`src/rtl/fetch_redirect_ctrl_pkg.sv`:
```
// Shared fetch-pipeline definitions: FSM state type and default PC parameters.
package fetch_redirect_ctrl_pkg;
  localparam logic [31:0] RESET_PC_DEFAULT = 32'h0000_0000;
  localparam int          PC_STEP          = 4;

  typedef enum logic [1:0] {
    BOOT    = 2'd0,
    FETCH   = 2'd1,
    HOLD    = 2'd2,
    DISCARD = 2'd3
  } fetch_state_t;
endpackage

```
`src/rtl/fetch_redirect_ctrl_if.sv`:
```
// Instruction-memory req/ack bus.
//   req   : fetch request, held until ack
//   addr  : fetch address, stable while req=1
//   ack   : rdata valid this cycle
//   rdata : fetched instruction word
// master = fetch unit, slave = instruction memory.
interface fetch_redirect_ctrl_if #(parameter int XLEN = 32);
  logic            req;
  logic [XLEN-1:0] addr;
  logic            ack;
  logic [XLEN-1:0] rdata;

  modport master (output req, addr, input  ack, rdata);
  modport slave  (input  req, addr, output ack, rdata);
endinterface

```
`src/rtl/fetch_redirect_ctrl_hold_buf.sv`:
```
// fetch_hold_buf: 1-entry valid/pc/instr register feeding IF/ID.
//   i_load        : capture i_pc/i_instr, set valid
//   i_clr         : drop entry (valid, pc, instr -> 0); wins over i_load
//   neither       : hold contents (decode stall)
//   o_valid/o_pc/o_instr : registered entry
module fetch_hold_buf #(
  parameter int XLEN = 32
) (
  input  logic            i_clk,
  input  logic            i_reset_n,
  input  logic            i_load,
  input  logic            i_clr,
  input  logic [XLEN-1:0] i_pc,
  input  logic [XLEN-1:0] i_instr,
  output logic            o_valid,
  output logic [XLEN-1:0] o_pc,
  output logic [XLEN-1:0] o_instr
);
  logic            r_valid;
  logic [XLEN-1:0] r_pc, r_instr;

  always_ff @(posedge i_clk or negedge i_reset_n) begin
    if (!i_reset_n) begin
      r_valid <= 1'b0;
      r_pc    <= '0;
      r_instr <= '0;
    end else if (i_clr) begin
      r_valid <= 1'b0;
      r_pc    <= '0;
      r_instr <= '0;
    end else if (i_load) begin
      r_valid <= 1'b1;
      r_pc    <= i_pc;
      r_instr <= i_instr;
    end
  end

  assign o_valid = r_valid;
  assign o_pc    = r_pc;
  assign o_instr = r_instr;
endmodule

```
`src/rtl/fetch_redirect_ctrl.sv`:
```
// fetch_redirect_ctrl: owns the architectural PC, runs the imem req/ack
// handshake, applies EX-stage redirects and holds fetched words under stall.
//   i_clk, i_reset_n        : clock, async active-low reset
//   i_br_success/i_br_target: redirect from EX (priority over stall/ack)
//   i_stall                 : IF/ID cannot accept
//   imem                    : instruction memory bus (master side)
//   o_if_valid/pc/instr     : word delivered to IF/ID
//   o_flush                 : combinational copy of i_br_success
//   o_misalign_err          : sticky, a redirect target had bits [1:0] != 0
//   o_taken_cnt             : accepted redirects, wrapping
module fetch_redirect_ctrl
  import fetch_redirect_ctrl_pkg::*;
#(
  parameter logic [31:0] RESET_PC = RESET_PC_DEFAULT,
  parameter int          XLEN     = 32,
  parameter int          PC_STEP  = fetch_redirect_ctrl_pkg::PC_STEP
) (
  input  logic                  i_clk,
  input  logic                  i_reset_n,
  input  logic                  i_br_success,
  input  logic [XLEN-1:0]       i_br_target,
  input  logic                  i_stall,
  fetch_redirect_ctrl_if.master imem,
  output logic                  o_if_valid,
  output logic [XLEN-1:0]       o_if_pc,
  output logic [XLEN-1:0]       o_if_instr,
  output logic                  o_flush,
  output logic                  o_misalign_err,
  output logic [XLEN-1:0]       o_taken_cnt
);
  fetch_state_t    r_state;
  logic [XLEN-1:0] r_pc;    // doubles as imem.addr; stays on the old address in DISCARD
  logic [XLEN-1:0] r_tgt;   // redirect target parked while the wrong-path ack is pending
  logic            r_req;
  logic            r_mis;
  logic [XLEN-1:0] r_cnt;

  logic [XLEN-1:0] w_tgt, w_pc_nxt;
  logic            w_br, w_ack, w_load, w_clr;

  assign w_br     = i_br_success;
  assign w_ack    = imem.ack;
  assign w_tgt    = {i_br_target[XLEN-1:2], 2'b00};
  assign w_pc_nxt = r_pc + XLEN'(PC_STEP);

  // Only a right-path ack in FETCH delivers a word; a redirect drops it.
  // Without a new word, the entry survives only while decode is stalled.
  assign w_load = (r_state == FETCH) && w_ack && !w_br;
  assign w_clr  = w_br || (!w_load && !i_stall);

  always_ff @(posedge i_clk or negedge i_reset_n) begin
    if (!i_reset_n) begin
      r_state <= BOOT;
      r_pc    <= XLEN'(RESET_PC);
      r_tgt   <= XLEN'(RESET_PC);
      r_req   <= 1'b0;
      r_mis   <= 1'b0;
      r_cnt   <= '0;
    end else begin
      if (w_br) begin
        r_cnt <= r_cnt + XLEN'(1);
        if (|i_br_target[1:0]) r_mis <= 1'b1;
      end
      case (r_state)
        BOOT: begin
          r_state <= FETCH;
          r_req   <= 1'b1;
          if (w_br) r_pc <= w_tgt;
        end
        FETCH: begin
          if (w_br) begin
            // Request still open: imem.addr must not move, so park the target.
            if (w_ack) r_pc <= w_tgt;
            else begin
              r_tgt   <= w_tgt;
              r_state <= DISCARD;
            end
          end else if (w_ack) begin
            r_pc <= w_pc_nxt;
            if (i_stall) begin
              r_state <= HOLD;
              r_req   <= 1'b0;
            end
          end
        end
        HOLD: begin
          if (w_br || !i_stall) begin
            r_state <= FETCH;
            r_req   <= 1'b1;
            if (w_br) r_pc <= w_tgt;
          end
        end
        DISCARD: begin
          if (w_ack) begin
            r_state <= FETCH;
            r_pc    <= w_br ? w_tgt : r_tgt;
          end else if (w_br) begin
            r_tgt <= w_tgt;   // last redirect wins
          end
        end
        default: r_state <= BOOT;
      endcase
    end
  end

  fetch_hold_buf #(.XLEN(XLEN)) u_hold_buf (
    .i_clk    (i_clk),
    .i_reset_n(i_reset_n),
    .i_load   (w_load),
    .i_clr    (w_clr),
    .i_pc     (r_pc),
    .i_instr  (imem.rdata),
    .o_valid  (o_if_valid),
    .o_pc     (o_if_pc),
    .o_instr  (o_if_instr)
  );

  assign imem.req       = r_req;
  assign imem.addr      = r_pc;
  assign o_flush        = w_br;
  assign o_misalign_err = r_mis;
  assign o_taken_cnt    = r_cnt;
endmodule

```
`src/flat_wrapper.sv`:
```
// flat-port wrapper written by rule: the top's interface ports become plain ports
module fetch_redirect_ctrl_flat import fetch_redirect_ctrl_pkg::*;
#(
  parameter logic [31:0] RESET_PC = RESET_PC_DEFAULT,
  parameter int          XLEN     = 32,
  parameter int          PC_STEP  = fetch_redirect_ctrl_pkg::PC_STEP
)
  (i_clk, i_reset_n, i_br_success, i_br_target, i_stall, o_if_valid, o_if_pc, o_if_instr, o_flush, o_misalign_err, o_taken_cnt, imem_req, imem_addr, imem_ack, imem_rdata);
  fetch_redirect_ctrl_if #(.XLEN(XLEN)) imem_i ();
  input  logic i_clk;
  input  logic i_reset_n;
  input  logic i_br_success;
  input  logic [XLEN-1:0] i_br_target;
  input  logic i_stall;
  output logic o_if_valid;
  output logic [XLEN-1:0] o_if_pc;
  output logic [XLEN-1:0] o_if_instr;
  output logic o_flush;
  output logic o_misalign_err;
  output logic [XLEN-1:0] o_taken_cnt;
  output wire logic [$bits(imem_i.req)-1:0] imem_req;
  output wire logic [$bits(imem_i.addr)-1:0] imem_addr;
  input wire logic [$bits(imem_i.ack)-1:0] imem_ack;
  input wire logic [$bits(imem_i.rdata)-1:0] imem_rdata;
  assign imem_req = imem_i.req;
  assign imem_addr = imem_i.addr;
  assign imem_i.ack = imem_ack;
  assign imem_i.rdata = imem_rdata;
  fetch_redirect_ctrl #(.RESET_PC(RESET_PC), .XLEN(XLEN), .PC_STEP(PC_STEP)) u_core (.i_clk(i_clk), .i_reset_n(i_reset_n), .i_br_success(i_br_success), .i_br_target(i_br_target), .i_stall(i_stall), .imem(imem_i), .o_if_valid(o_if_valid), .o_if_pc(o_if_pc), .o_if_instr(o_if_instr), .o_flush(o_flush), .o_misalign_err(o_misalign_err), .o_taken_cnt(o_taken_cnt));
endmodule
```
`config.mk`:
```
export PLATFORM = ihp-sg13g2
export DESIGN_NAME = fetch_redirect_ctrl_flat
export DESIGN_NICKNAME = d
export VERILOG_FILES = /design/src/rtl/fetch_redirect_ctrl_pkg.sv /design/src/rtl/fetch_redirect_ctrl_if.sv /design/src/rtl/fetch_redirect_ctrl_hold_buf.sv /design/src/rtl/fetch_redirect_ctrl.sv /design/src/flat_wrapper.sv
export SDC_FILE = /design/constraint.sdc
export NUM_CORES = 1
export LEC_CHECK = 0
export CORE_MARGIN = 30
export CORE_UTILIZATION = 64
export DETAILED_ROUTE_END_ITERATION = 8
export DONT_BUFFER_PORTS = 1
export PLACE_DENSITY_LB_ADDON = 0.1
export SLEW_MARGIN = 10
export SYNTH_ARGS = -nofsm -noshare
export SYNTH_HDL_FRONTEND = slang
export SYNTH_SLANG_ARGS = --single-unit
```
`constraint.sdc`:
```
create_clock -name i_clk -period 2.7 [get_ports i_clk]
set_clock_uncertainty 0.1 [all_clocks]
set_input_delay 0.405 -clock i_clk [delete_from_list [all_inputs] [get_ports i_clk]]
set_output_delay 0.405 -clock i_clk [all_outputs]
set_load 0.02 [all_outputs]
```
# After elaboration in Yosys (flattened, before gate mapping)
# Cells that the tools add are included.
[word_totals]
word_cells = 73
input_bits = 69
regBits = 165
output_inout_bits = 132
[classes]
n_addsub = 2
mux = 30
eq_ne = 14
n_reduce_logical = 18
[op_table]
columns = ["operator", "count"]
rows = [
  ["32-bit 2-to-1 mux", 14],
  ["32-bit one-hot mux with 4 select lines", 1],
  ["32-bit one-hot mux with 2 select lines", 1],
  ["32-bit by 1-bit adder with 32-bit output (second input constant)", 1],
  ["32-bit by 3-bit adder with 32-bit output (second input constant)", 1],
  ["2-bit inequality test (second input constant)", 7],
  ["2-bit 2-to-1 mux", 6],
  ["5-bit AND reduction", 2],
  ["3-bit inequality test (second input constant)", 3],
  ["2-bit one-hot mux with 4 select lines", 1],
  ["1-bit 2-to-1 mux", 6],
  ["2-bit equality test (second input constant)", 2],
  ["4-bit AND reduction", 1],
  ["2-bit nonzero test", 2],
  ["1-bit logical AND", 3],
  ["1-bit logical NOT", 3],
  ["1-bit one-hot mux with 3 select lines", 1],
  ["3-bit AND reduction", 1],
  ["3-bit nonzero test", 1],
  ["2-bit by 1-bit equality test with 1-bit output (second input constant)", 1],
  ["2-bit logical NOT", 1],
  ["1-bit logical OR", 2],
  ["2-bit by 1-bit inequality test with 1-bit output (second input constant)", 1],
  ["2-bit AND reduction", 1],
  ["2-bit OR reduction", 1],
]

# Depth between registers and ports, before layout
# Gate-level depths: netlist of run 1.
[depth]
word_depth = 7
depth_mapped = 8
depth_no_buf = 4

# Hierarchy
# From an unflattened synthesis of run 1, not the netlist that was laid out.
[hier_totals]
hier_cells = 849
area_unflattened_um2 = 15020.4
[modules_own_cells]
columns = ["module", "area_each_um2", "seq_area_each_um2", "cells_each", "n_inst"]
rows = [
  ["fetch_redirect_ctrl", 9435.7, 4898.9, 569, 1],
  ["fetch_hold_buf", 5584.7, 3184.3, 280, 1],
]

# Worst setup path before layout of run 1
# OpenSTA, ideal clock, no wires.
[synth_path]
kind = "input-to-reg"
start = "in i_br_success"
end = "reg u_core.r_cnt[31] (netlist: u_core.o_taken_cnt[31])"
setup_ps = 125
arrival_time_ps = 1151
setup_slack_ps = 1325
stages = 6
n_path_buf = 2
required_ps = 2475
path_cell_list = "nand4_1 > buf_1 > or4_1 > buf_2 > nor3_1 > xor2_1"
[synth_rtl]
columns = ["item", "line", "source"]
rows = [
  ["from (decl)", "flat_wrapper.sv:12", "input logic i_br_success;"],
  ["to (signal assigned)", "fetch_redirect_ctrl.sv:61", "r_cnt <= r_cnt + XLEN'(1);"],
  ["to (decl)", "fetch_redirect_ctrl.sv:36", "logic [XLEN-1:0] r_cnt;"],
]

# Final worst setup path of run 1
[layout_path]
start = "reg u_core.r_pc[16] (netlist: u_core.imem.addr[16])"
end = "reg u_core.r_pc[29] (netlist: u_core.imem.addr[29])"
[layout_via]
elab_chain_len = 4
[layout_rtl]
columns = ["item", "line", "source"]
rows = [
  ["from (decl)", "fetch_redirect_ctrl.sv:32", "logic [XLEN-1:0] r_pc;"],
  ["from (signal assigned)", "fetch_redirect_ctrl.sv:54", "r_pc <= XLEN'(RESET_PC);"],
  ["from (signal assigned)", "fetch_redirect_ctrl.sv:68", "if (w_br) r_pc <= w_tgt;"],
  ["from (signal assigned)", "fetch_redirect_ctrl.sv:73", "if (w_ack) r_pc <= w_tgt;"],
  ["32-bit by 3-bit adder with 32-bit output", "fetch_redirect_ctrl.sv:44", "assign w_pc_nxt = r_pc + XLEN'(PC_STEP);"],
  ["32-bit 2-to-1 mux", "fetch_redirect_ctrl.sv:78", "end else if (w_ack) begin"],
  ["32-bit 2-to-1 mux", "fetch_redirect_ctrl.sv:71", "if (w_br) begin"],
  ["32-bit one-hot mux with 4 select lines", "fetch_redirect_ctrl.sv:64", "case (r_state)"],
]
# No other way between the ends. The select of a mux whose other input is x is not followed.
# A chain may end at the register's enable or synchronous reset.

==> results of run 1 <==
==> per-stage QoR <==
stage / utilization / hold slack [ps] / instances / setup WS [ps]
after floorplan: - / 150.6 / 915 / 1325
after global placement: 0.6321 / 163.8 / 904 / 915.5
after detailed placement: 0.6321 / 164.0 / 904 / 907.5
after CTS: 0.6956 / 1.931 / 958 / 898.1
after global routing: 0.6990 / -0.7670 / 963 / 626.5
final: 0.6990 / 10.32 / 963 / 834.4
==> cells by family after synthesis <==
logic type	after synthesis	synth area share
buf+inv	120	0.07030
compound gates	164	0.1032
mux	34	0.03957
flops	165	0.5185
xor+xnor	40	0.03724
simple gates	392	0.2312
==> power by group <==
part / switching (uW) / internal, uW
sequential: 317 / 3640
combinational: 347 / 241
clock: 815 / 1760
total: 1480 / 5650
==> per-layer routing <==
layer	part of all wire	up-vias	routed length, um
Metal4	0.039	4	1397
Metal3	0.44	231	16060
Metal1	-	3359	-
Metal2	0.52	3418	18700
Metal5	0.00030	-	11
==> cell usage in the layout (no fill, tap or decap), drive strengths merged, types with 25 or more instances in the layout <==
cell type    n
xnor2       27
nand2      157
o21ai      107
a21oi       25
nand4       25
nor4        25
inv         34
nor2        33
buf        129
mux2        34
dfrbpq     165
==> state kept, by name, indices dropped and copies added, names as in the netlist <==
| register | cells |
|---|---|
| u_core.imem.addr | 32 |
| u_core.o_taken_cnt | 32 |
| u_core.r_tgt | 32 |
| u_core.u_hold_buf.o_instr | 32 |
| u_core.u_hold_buf.o_pc | 32 |
| u_core.r_state | 2 |
| u_core.imem.req | 1 |
| u_core.o_misalign_err | 1 |
| u_core.u_hold_buf.o_valid | 1 |
==> critical path: stages, from the launching register on <==
cell	delay, ps
dfrbpq_1	330
nand4_1	400
nor4_1	380
buf_1	240
a21oi_1	100
nor4_1	160
==> cell type report <==
type                    count  area (um2)
flip-flops and latches    165        8083
fillers                  1065        7254
multi-input cells         630        6410
clock buffers              49        1504
repair buffers             85       665.9
inverters                  29       157.9
clock inverters             5       27.22
==> path summary, 6_finish.rpt <==
check	cells past startpoint	slack (ps)	to
max	5	830	u_core.imem.addr[29]$_DFFE_PN0P_
min	1	10	u_core.o_taken_cnt[0]$_DFFE_PN0P_
max in group asynchronous	0	2310	u_core.u_hold_buf.o_pc[26]$_DFFE_PN0P_
min reg2reg	2	170	u_core.r_tgt[0]$_DFFE_PN0P_
max reg2reg	5	830	u_core.imem.addr[29]$_DFFE_PN0P_
min in group asynchronous	0	50	u_core.r_tgt[23]$_DFFE_PN0P_
==> impl_results.html, run 1 <==
<table>
<tr><th>Metric</th><th>Value</th></tr>
<tr><th colspan="2">Worst setup path</th></tr>
<tr><td>Startpoint-to-endpoint class of the critical path</td><td>register to register</td></tr>
<tr><td>Critical Path AT</td><td>1990 ps</td></tr>
<tr><td>Max FO, Critical Path</td><td>8</td></tr>
<tr><td>Kind of launch point of the worst setup path</td><td>register</td></tr>
<tr><td>R2r startpoint</td><td>u_core.imem.addr[16]$_DFFE_PN0P_</td></tr>
<tr><td>Critical Path Sink Type</td><td>register</td></tr>
<tr><td>Start point of the critical path</td><td>u_core.imem.addr[16]$_DFFE_PN0P_</td></tr>
<tr><td>Data required time of the worst path</td><td>2820 ps</td></tr>
<tr><th colspan="2">STA</th></tr>
<tr><td>Unrepaired setup endpoints after global routing</td><td>false</td></tr>
<tr><td>Final setup violation count</td><td>0</td></tr>
<tr><td>Slew Limit Headroom</td><td>0.8477</td></tr>
<tr><td>Count of pins over their slew limit</td><td>0</td></tr>
<tr><td>Worst-Margin Slew</td><td>381.8 ps</td></tr>
<tr><td>Post-route setup TNS</td><td>0 ps</td></tr>
<tr><td>Period minus WS final</td><td>between 1500 and 2000 ps</td></tr>
<tr><td>Fraction of the cycle the final worst path needs</td><td>0.6910</td></tr>
<tr><td>Maximum frequency from static timing analysis</td><td>536.0 MHz</td></tr>
<tr><td>Final hold vios</td><td>0</td></tr>
<tr><td>Pins over their fanout limit</td><td>1</td></tr>
<tr><th colspan="2">Clock network</th></tr>
<tr><td>CTS sink count</td><td>~170</td></tr>
<tr><td>Num CTS Buffers</td><td>49</td></tr>
<tr><td>Post-CTS setup buffer count</td><td>0</td></tr>
<tr><td>H-tree depth reported by CTS</td><td>5</td></tr>
<tr><td>Insertion delay to the later sink of the worst-skew pair</td><td>about 370 ps</td></tr>
<tr><td>Clk Tree Root Cell</td><td>buf_8</td></tr>
<tr><td>Number of buffers between clock root and the deepest sink</td><td>3</td></tr>
<tr><td>CTS clk-pin slew, worst paths</td><td>30 ps</td></tr>
<tr><td>Post-CTS Resized</td><td>0</td></tr>
<tr><td>Hold buffers post-CTS</td><td>0</td></tr>
<tr><td>CTS tree</td><td>done</td></tr>
<tr><th colspan="2">Detailed routing</th></tr>
<tr><td>Number of violations reported at the end of detailed-routing iteration 0</td><td>496</td></tr>
<tr><td>Routed length per instance</td><td>between 30 and 40 um</td></tr>
<tr><td>DR vias/cell</td><td>7.281</td></tr>
<tr><td># DRC</td><td>0</td></tr>
<tr><td>Vias after detailed routing</td><td>7012</td></tr>
<tr><td>Residual antenna-violating net count after detailed routing</td><td>0</td></tr>
<tr><td>Post-detailed-routing wire length</td><td>approximately 36 mm</td></tr>
<tr><td>Router iterations before antenna repair</td><td>5</td></tr>
<tr><th colspan="2">Yosys</th></tr>
<tr><td>Cell Area, Synth</td><td>15590 um2</td></tr>
<tr><td>Dominant cells by area after synthesis</td><td>dfrbpq_1 (52%), nand2_1 (7.3%), o21ai_1 (6.2%), mux2_1 (4.0%), xnor2_1 (2.5%)</td></tr>
<tr><td>Most repeated cell in the gate-level netlist after synthesis</td><td>dfrbpq_1</td></tr>
<tr><td>Synth top area share</td><td>0.5185</td></tr>
<tr><td>Number of different library cells in the post-synthesis netlist</td><td>32</td></tr>
<tr><td>Seq/Total Area, Yosys</td><td>0.5185</td></tr>
<tr><td>Number of flip-flops and latches in the synthesized netlist</td><td>165</td></tr>
<tr><td>Dominant register cell in the synthesized netlist</td><td>dfrbpq_1</td></tr>
<tr><td>Biggest area consumer among synthesized cells</td><td>dfrbpq_1</td></tr>
<tr><td>Count of synthesis-stage warnings from yosys</td><td>1</td></tr>
<tr><td>Total nets after synthesis</td><td>984</td></tr>
<tr><td>Most frequent cells after synthesis</td><td>dfrbpq_1 (165), nand2_1 (156), o21ai_1 (107)</td></tr>
<tr><td>Cell count after synthesis</td><td>915</td></tr>
<tr><td>Post-synthesis area per instance</td><td>roughly 17 um2</td></tr>
<tr><th colspan="2">Status</th></tr>
<tr><td>Status</td><td>finished, violations left</td></tr>
<tr><td>Violations in the final reports</td><td>fanout limit</td></tr>
<tr><th colspan="2">Global route</th></tr>
<tr><td>Metal4 Usage GRT</td><td>0.002116</td></tr>
<tr><td>Aggregate global-route resource usage</td><td>0.09947</td></tr>
<tr><td>Gr ovfl total</td><td>0</td></tr>
<tr><td>Metal3 demand-to-capacity share in global routing</td><td>0.1563</td></tr>
<tr><td>Metal2 routing resource usage after global routing</td><td>0.2497</td></tr>
<tr><td>Number of global-route vias before repair</td><td>around 6800</td></tr>
<tr><td>Number of antenna violations at the first check in global routing</td><td>0</td></tr>
<tr><td>Largest net degree at the start of global routing</td><td>approximately 170</td></tr>
<tr><td>Wire length of the first global-routing pass</td><td>53.39 mm</td></tr>
<tr><td>Grt peak-use layer</td><td>Metal2</td></tr>
<tr><th colspan="2">Placed design</th></tr>
<tr><td>Post-place instance area</td><td>roughly 15000 um2</td></tr>
<tr><td>Detailed placement HPWL</td><td>approximately 27 mm</td></tr>
<tr><td>Buffers added on ports</td><td>0</td></tr>
<tr><td>Routability-driven placement congestion ratio</td><td>between 0.5 and 0.6</td></tr>
<tr><th colspan="2">Power and ir drop</th></tr>
<tr><td>Peak supply drop</td><td>6.473 mV</td></tr>
<tr><td>Pwr per Cell Area</td><td>between 400 and 500 nW/um2</td></tr>
<tr><td>Power Total</td><td>7126 uW</td></tr>
<tr><td>Static power due to leakage</td><td>~0.57 uW</td></tr>
<tr><th colspan="2">Finish</th></tr>
<tr><td>Share of final-layout standard cells stronger than drive strength 1</td><td>0.06438</td></tr>
<tr><td>Post-layout nets</td><td>1029</td></tr>
<tr><td>Layout area overhead</td><td>8.077%</td></tr>
<tr><td>Area of all placed cells without fillers</td><td>16850 um2</td></tr>
<tr><td>Antenna cells</td><td>0</td></tr>
<tr><th colspan="2">Hold path</th></tr>
<tr><td>Type of the worst min-delay path</td><td>input pin to register</td></tr>
<tr><td>Startpoint of the tightest hold check path</td><td>i_br_success</td></tr>
<tr><th colspan="2">Floorplan</th></tr>
<tr><td>Total die area</td><td>46690 um2</td></tr>
<tr><td>Placeable core region</td><td>24100 um2</td></tr>
<tr><td>Floorplan die width</td><td>216.1 um</td></tr>
<tr><td>Std cell rows</td><td>approximately 40</td></tr>
<tr><td>Tap cells</td><td>0</td></tr>
<tr><td>Starting Density</td><td>0.6468</td></tr>
<tr><td>Top-level I/O count</td><td>201</td></tr>
<tr><td>Chip height</td><td>216.1 um</td></tr>
<tr><th colspan="2">Job</th></tr>
<tr><td>Maxcap violations</td><td>0</td></tr>
</table>
Power figures use the tool's default switching activity.
==> run 2: changes to the inputs <==
- CORE_UTILIZATION: 64 -> 63
- clock period: 2.7 -> 1.75 ns (I/O delays scaled with it)
==> run 2 against run 1 <==
The flow finishes with violations (hold timing, fanout limit). Sequential cell count unchanged. Register-to-register slack got worse by 690 ps. Sequential power is 52% higher. Final cell count increased by 9.3%. Combinational power rose by 99%.
==> impl_results.html, run 2 (synthesis gave the netlist of run 1 again) <==
<table>
<tr><th>Metric</th><th>Value</th></tr>
<tr><th colspan="2">Detailed routing</th></tr>
<tr><td>Post-detailed-routing wire length</td><td>37.27 mm (+3.0%)</td></tr>
<tr><td>Vias after detailed routing</td><td>7260 (+3.5%)</td></tr>
<tr><td>Router iterations before antenna repair</td><td>5 (unchanged)</td></tr>
<tr><td>DR vias/cell</td><td>6.895 (-5.3%)</td></tr>
<tr><td>Wire length on Metal4</td><td>1.583 mm (+13%)</td></tr>
<tr><td>Number of violations reported at the end of detailed-routing iteration 0</td><td>394 (-21%)</td></tr>
<tr><td>Residual antenna-violating net count after detailed routing</td><td>0 (unchanged)</td></tr>
<tr><td>Wire length on Metal3</td><td>16.67 mm (+3.8%)</td></tr>
<tr><td># DRC</td><td>0 (unchanged)</td></tr>
<tr><td>Metal2 Wirelength</td><td>19.01 mm (+1.6%)</td></tr>
<tr><td>Routed length per instance</td><td>35.40 um (-5.8%)</td></tr>
<tr><td>Uppermost routed layer</td><td>Metal5</td></tr>
<tr><th colspan="2">STA</th></tr>
<tr><td>Unrepaired setup endpoints after global routing</td><td>false</td></tr>
<tr><td>Final setup violation count</td><td>0 (unchanged)</td></tr>
<tr><td>Final hold vios</td><td>72 (+72)</td></tr>
<tr><td>Worst-Margin Slew</td><td>449.3 ps (+67.49 ps)</td></tr>
<tr><td>Post-route setup TNS</td><td>0 ps (unchanged)</td></tr>
<tr><td>Slew Limit Headroom</td><td>0.8208 (-0.02692)</td></tr>
<tr><td>Hold slack</td><td>-68.13 ps (-78.44 ps)</td></tr>
<tr><td>Final critical-path setup slack</td><td>148.9 ps (-685.5 ps)</td></tr>
<tr><td>Period minus WS final</td><td>1601 ps (-264.5 ps)</td></tr>
<tr><td>Count of pins over their slew limit</td><td>0 (unchanged)</td></tr>
<tr><td>Pins over their fanout limit</td><td>1 (unchanged)</td></tr>
<tr><td>Fraction of the cycle the final worst path needs</td><td>0.9149 (+0.2239)</td></tr>
<tr><td>Maximum frequency from static timing analysis</td><td>624.6 MHz (+17%)</td></tr>
<tr><th colspan="2">Clock network</th></tr>
<tr><td>Num CTS Buffers</td><td>49 (unchanged)</td></tr>
<tr><td>CTS clk-pin slew, worst paths</td><td>30 ps (about the same)</td></tr>
<tr><td>CTS tree</td><td>done</td></tr>
<tr><td>Post-CTS setup buffer count</td><td>0 (unchanged)</td></tr>
<tr><td>Insertion delay to the later sink of the worst-skew pair</td><td>370 ps (about the same)</td></tr>
<tr><td>CTS sink count</td><td>165 (unchanged)</td></tr>
<tr><td>Number of buffers between clock root and the deepest sink</td><td>3 (unchanged)</td></tr>
<tr><td>Hold buffers post-CTS</td><td>69 (+69)</td></tr>
<tr><td>Post-CTS Resized</td><td>0 (unchanged)</td></tr>
<tr><td>Clk Tree Root Cell</td><td>buf_8</td></tr>
<tr><td>H-tree depth reported by CTS</td><td>5 (unchanged)</td></tr>
<tr><th colspan="2">Power and ir drop</th></tr>
<tr><td>Pwr per Cell Area</td><td>613.8 nW/um2 (+45%)</td></tr>
<tr><td>Peak supply drop</td><td>10.81 mV (+67%)</td></tr>
<tr><td>Static power due to leakage</td><td>0.5302 uW (-7.2%)</td></tr>
<tr><th colspan="2">Floorplan</th></tr>
<tr><td>Tap cells</td><td>0 (unchanged)</td></tr>
<tr><td>Starting Density</td><td>0.6409 (-0.005934)</td></tr>
<tr><td>Floorplan die width</td><td>217.3 um (+0.57%)</td></tr>
<tr><td>Placeable core region</td><td>24330 um2 (+0.93%)</td></tr>
<tr><td>Chip height</td><td>217.3 um (+0.57%)</td></tr>
<tr><td>Total die area</td><td>47220 um2 (+1.1%)</td></tr>
<tr><td>Top-level I/O count</td><td>201 (unchanged)</td></tr>
<tr><td>Std cell rows</td><td>41 (unchanged)</td></tr>
<tr><th colspan="2">Global route</th></tr>
<tr><td>Largest net degree at the start of global routing</td><td>163 (-1.8%)</td></tr>
<tr><td>Number of antenna violations at the first check in global routing</td><td>0 (unchanged)</td></tr>
<tr><td>Gr ovfl total</td><td>0 (unchanged)</td></tr>
<tr><td>Number of global-route vias before repair</td><td>7327 (+7.1%)</td></tr>
<tr><td>Wire length of the first global-routing pass</td><td>55.95 mm (+4.8%)</td></tr>
<tr><td>Aggregate global-route resource usage</td><td>0.1026 (+0.003089)</td></tr>
<tr><th colspan="2">Finish</th></tr>
<tr><td>Leading cell type in the layout, fill and taps excluded</td><td>dfrbpq_1</td></tr>
<tr><td>Footprint of the multi-input gates</td><td>6410 um2 (unchanged)</td></tr>
<tr><td>Post-layout nets</td><td>1119 (+8.7%)</td></tr>
<tr><td>Layout area overhead</td><td>16.21%</td></tr>
<tr><td>Most frequent cells in the layout</td><td>dfrbpq_1 (165), nand2_1 (156), o21ai_1 (107)</td></tr>
<tr><td>Register Area</td><td>8083 um2 (unchanged)</td></tr>
<tr><td>Share of final-layout standard cells stronger than drive strength 1</td><td>0.06933 (+0.004944)</td></tr>
<tr><td>Antenna cells</td><td>0 (unchanged)</td></tr>
<tr><td>Fill cells</td><td>999 (-6.2%)</td></tr>
<tr><th colspan="2">Status</th></tr>
<tr><td>Violations in the final reports</td><td>hold timing, fanout limit</td></tr>
<tr><td>Status</td><td>finished, violations left</td></tr>
<tr><th colspan="2">Worst setup path</th></tr>
<tr><td>Critical Path AT</td><td>1740 ps (-250 ps)</td></tr>
<tr><td>Data required time of the worst path</td><td>1890 ps (-930 ps)</td></tr>
<tr><td>Startpoint-to-endpoint class of the critical path</td><td>register to register</td></tr>
<tr><td>Critical Path Sink Type</td><td>register</td></tr>
<tr><td>Kind of launch point of the worst setup path</td><td>register</td></tr>
<tr><td>Max FO, Critical Path</td><td>8 (unchanged)</td></tr>
<tr><th colspan="2">Job</th></tr>
<tr><td>Maxcap violations</td><td>0 (unchanged)</td></tr>
<tr><th colspan="2">Placed design</th></tr>
<tr><td>Worst-case setup slack after placement</td><td>200.7 ps (-706.8 ps)</td></tr>
<tr><td>Detailed placement HPWL</td><td>26.95 mm (-1.7%)</td></tr>
<tr><td>Buffers added on ports</td><td>0 (unchanged)</td></tr>
<tr><td>Routability-driven placement congestion ratio</td><td>0.6006 (+1.8%)</td></tr>
<tr><th colspan="2">Hold path</th></tr>
<tr><td>Type of the worst min-delay path</td><td>input pin to asynchronous set/reset pin</td></tr>
</table>
[run 2: layout make-up]
class / count / share of cell area
clock buffer: 49 / 0.08302
clock inverter: 5 / 0.001502
inverter: 29 / 0.008713
multi-input combinational: 630 / 0.3538
sequential: 165 / 0.4462
timing repair buffer: 175 / 0.1068
[run 2: worst paths after layout]
| kind | start | endpoint | slack, ps | cells past startpoint |
|---|---|---|---|---|
| min reg2reg | u_core.r_tgt[1]$_DFFE_PN0P_ | u_core.r_tgt[1]$_DFFE_PN0P_ | 180 | 2 |
| min | i_reset_n | u_core.r_tgt[26]$_DFFE_PN0P_ | -70 | 0 |
| max reg2reg | u_core.o_taken_cnt[0]$_DFFE_PN0P_ | u_core.o_taken_cnt[28]$_DFFE_PN0P_ | 150 | 4 |
| min in group i_clk | i_br_success | u_core.imem.addr[0]$_DFFE_PN0P_ | 10 | 3 |
| max | u_core.o_taken_cnt[0]$_DFFE_PN0P_ | u_core.o_taken_cnt[28]$_DFFE_PN0P_ | 150 | 4 |
| max in group asynchronous | i_reset_n | u_core.r_tgt[27]$_DFFE_PN0P_ | 1190 | 1 |
[run 2: metal layers]
layer	GRT usage	vias to the layer above
Metal5	0	-
Metal4	0.003012	3
Metal3	0.1630	227
Metal2	0.2542	3486
Metal1	-	3544
[run 2: per-stage QoR]
stage          hold slack [ps]  power (uW)  utilization  instances  area, um2
2_1_floorplan            150.6        6798            -        915      15590
4_1_cts                 0.8896       11140       0.7441       1052      18100
3_5_place_dp             164.9        7082       0.6348        929      15440
5_1_grt                  30.58       11480       0.7448       1053      18120
6_report                -68.13       11120       0.7448       1053      18120
3_3_place_gp             159.8        7040       0.6345        928      15440
[run 2: critical path, stage by stage (launching register included)]
cell      delay [ps]
dfrbpq_1         280
nand4_1          340
or4_1            400
nor3_1           200
xor2_1           140
[run 2: report_power, final]
group / internal (uW) / switching, uW / total (uW)
clock network: 2720 / 1240 / 3950
logic: 482 / 688 / 1170
registers: 5620 / 376 / 6000
total: 8820 / 2300 / 11100
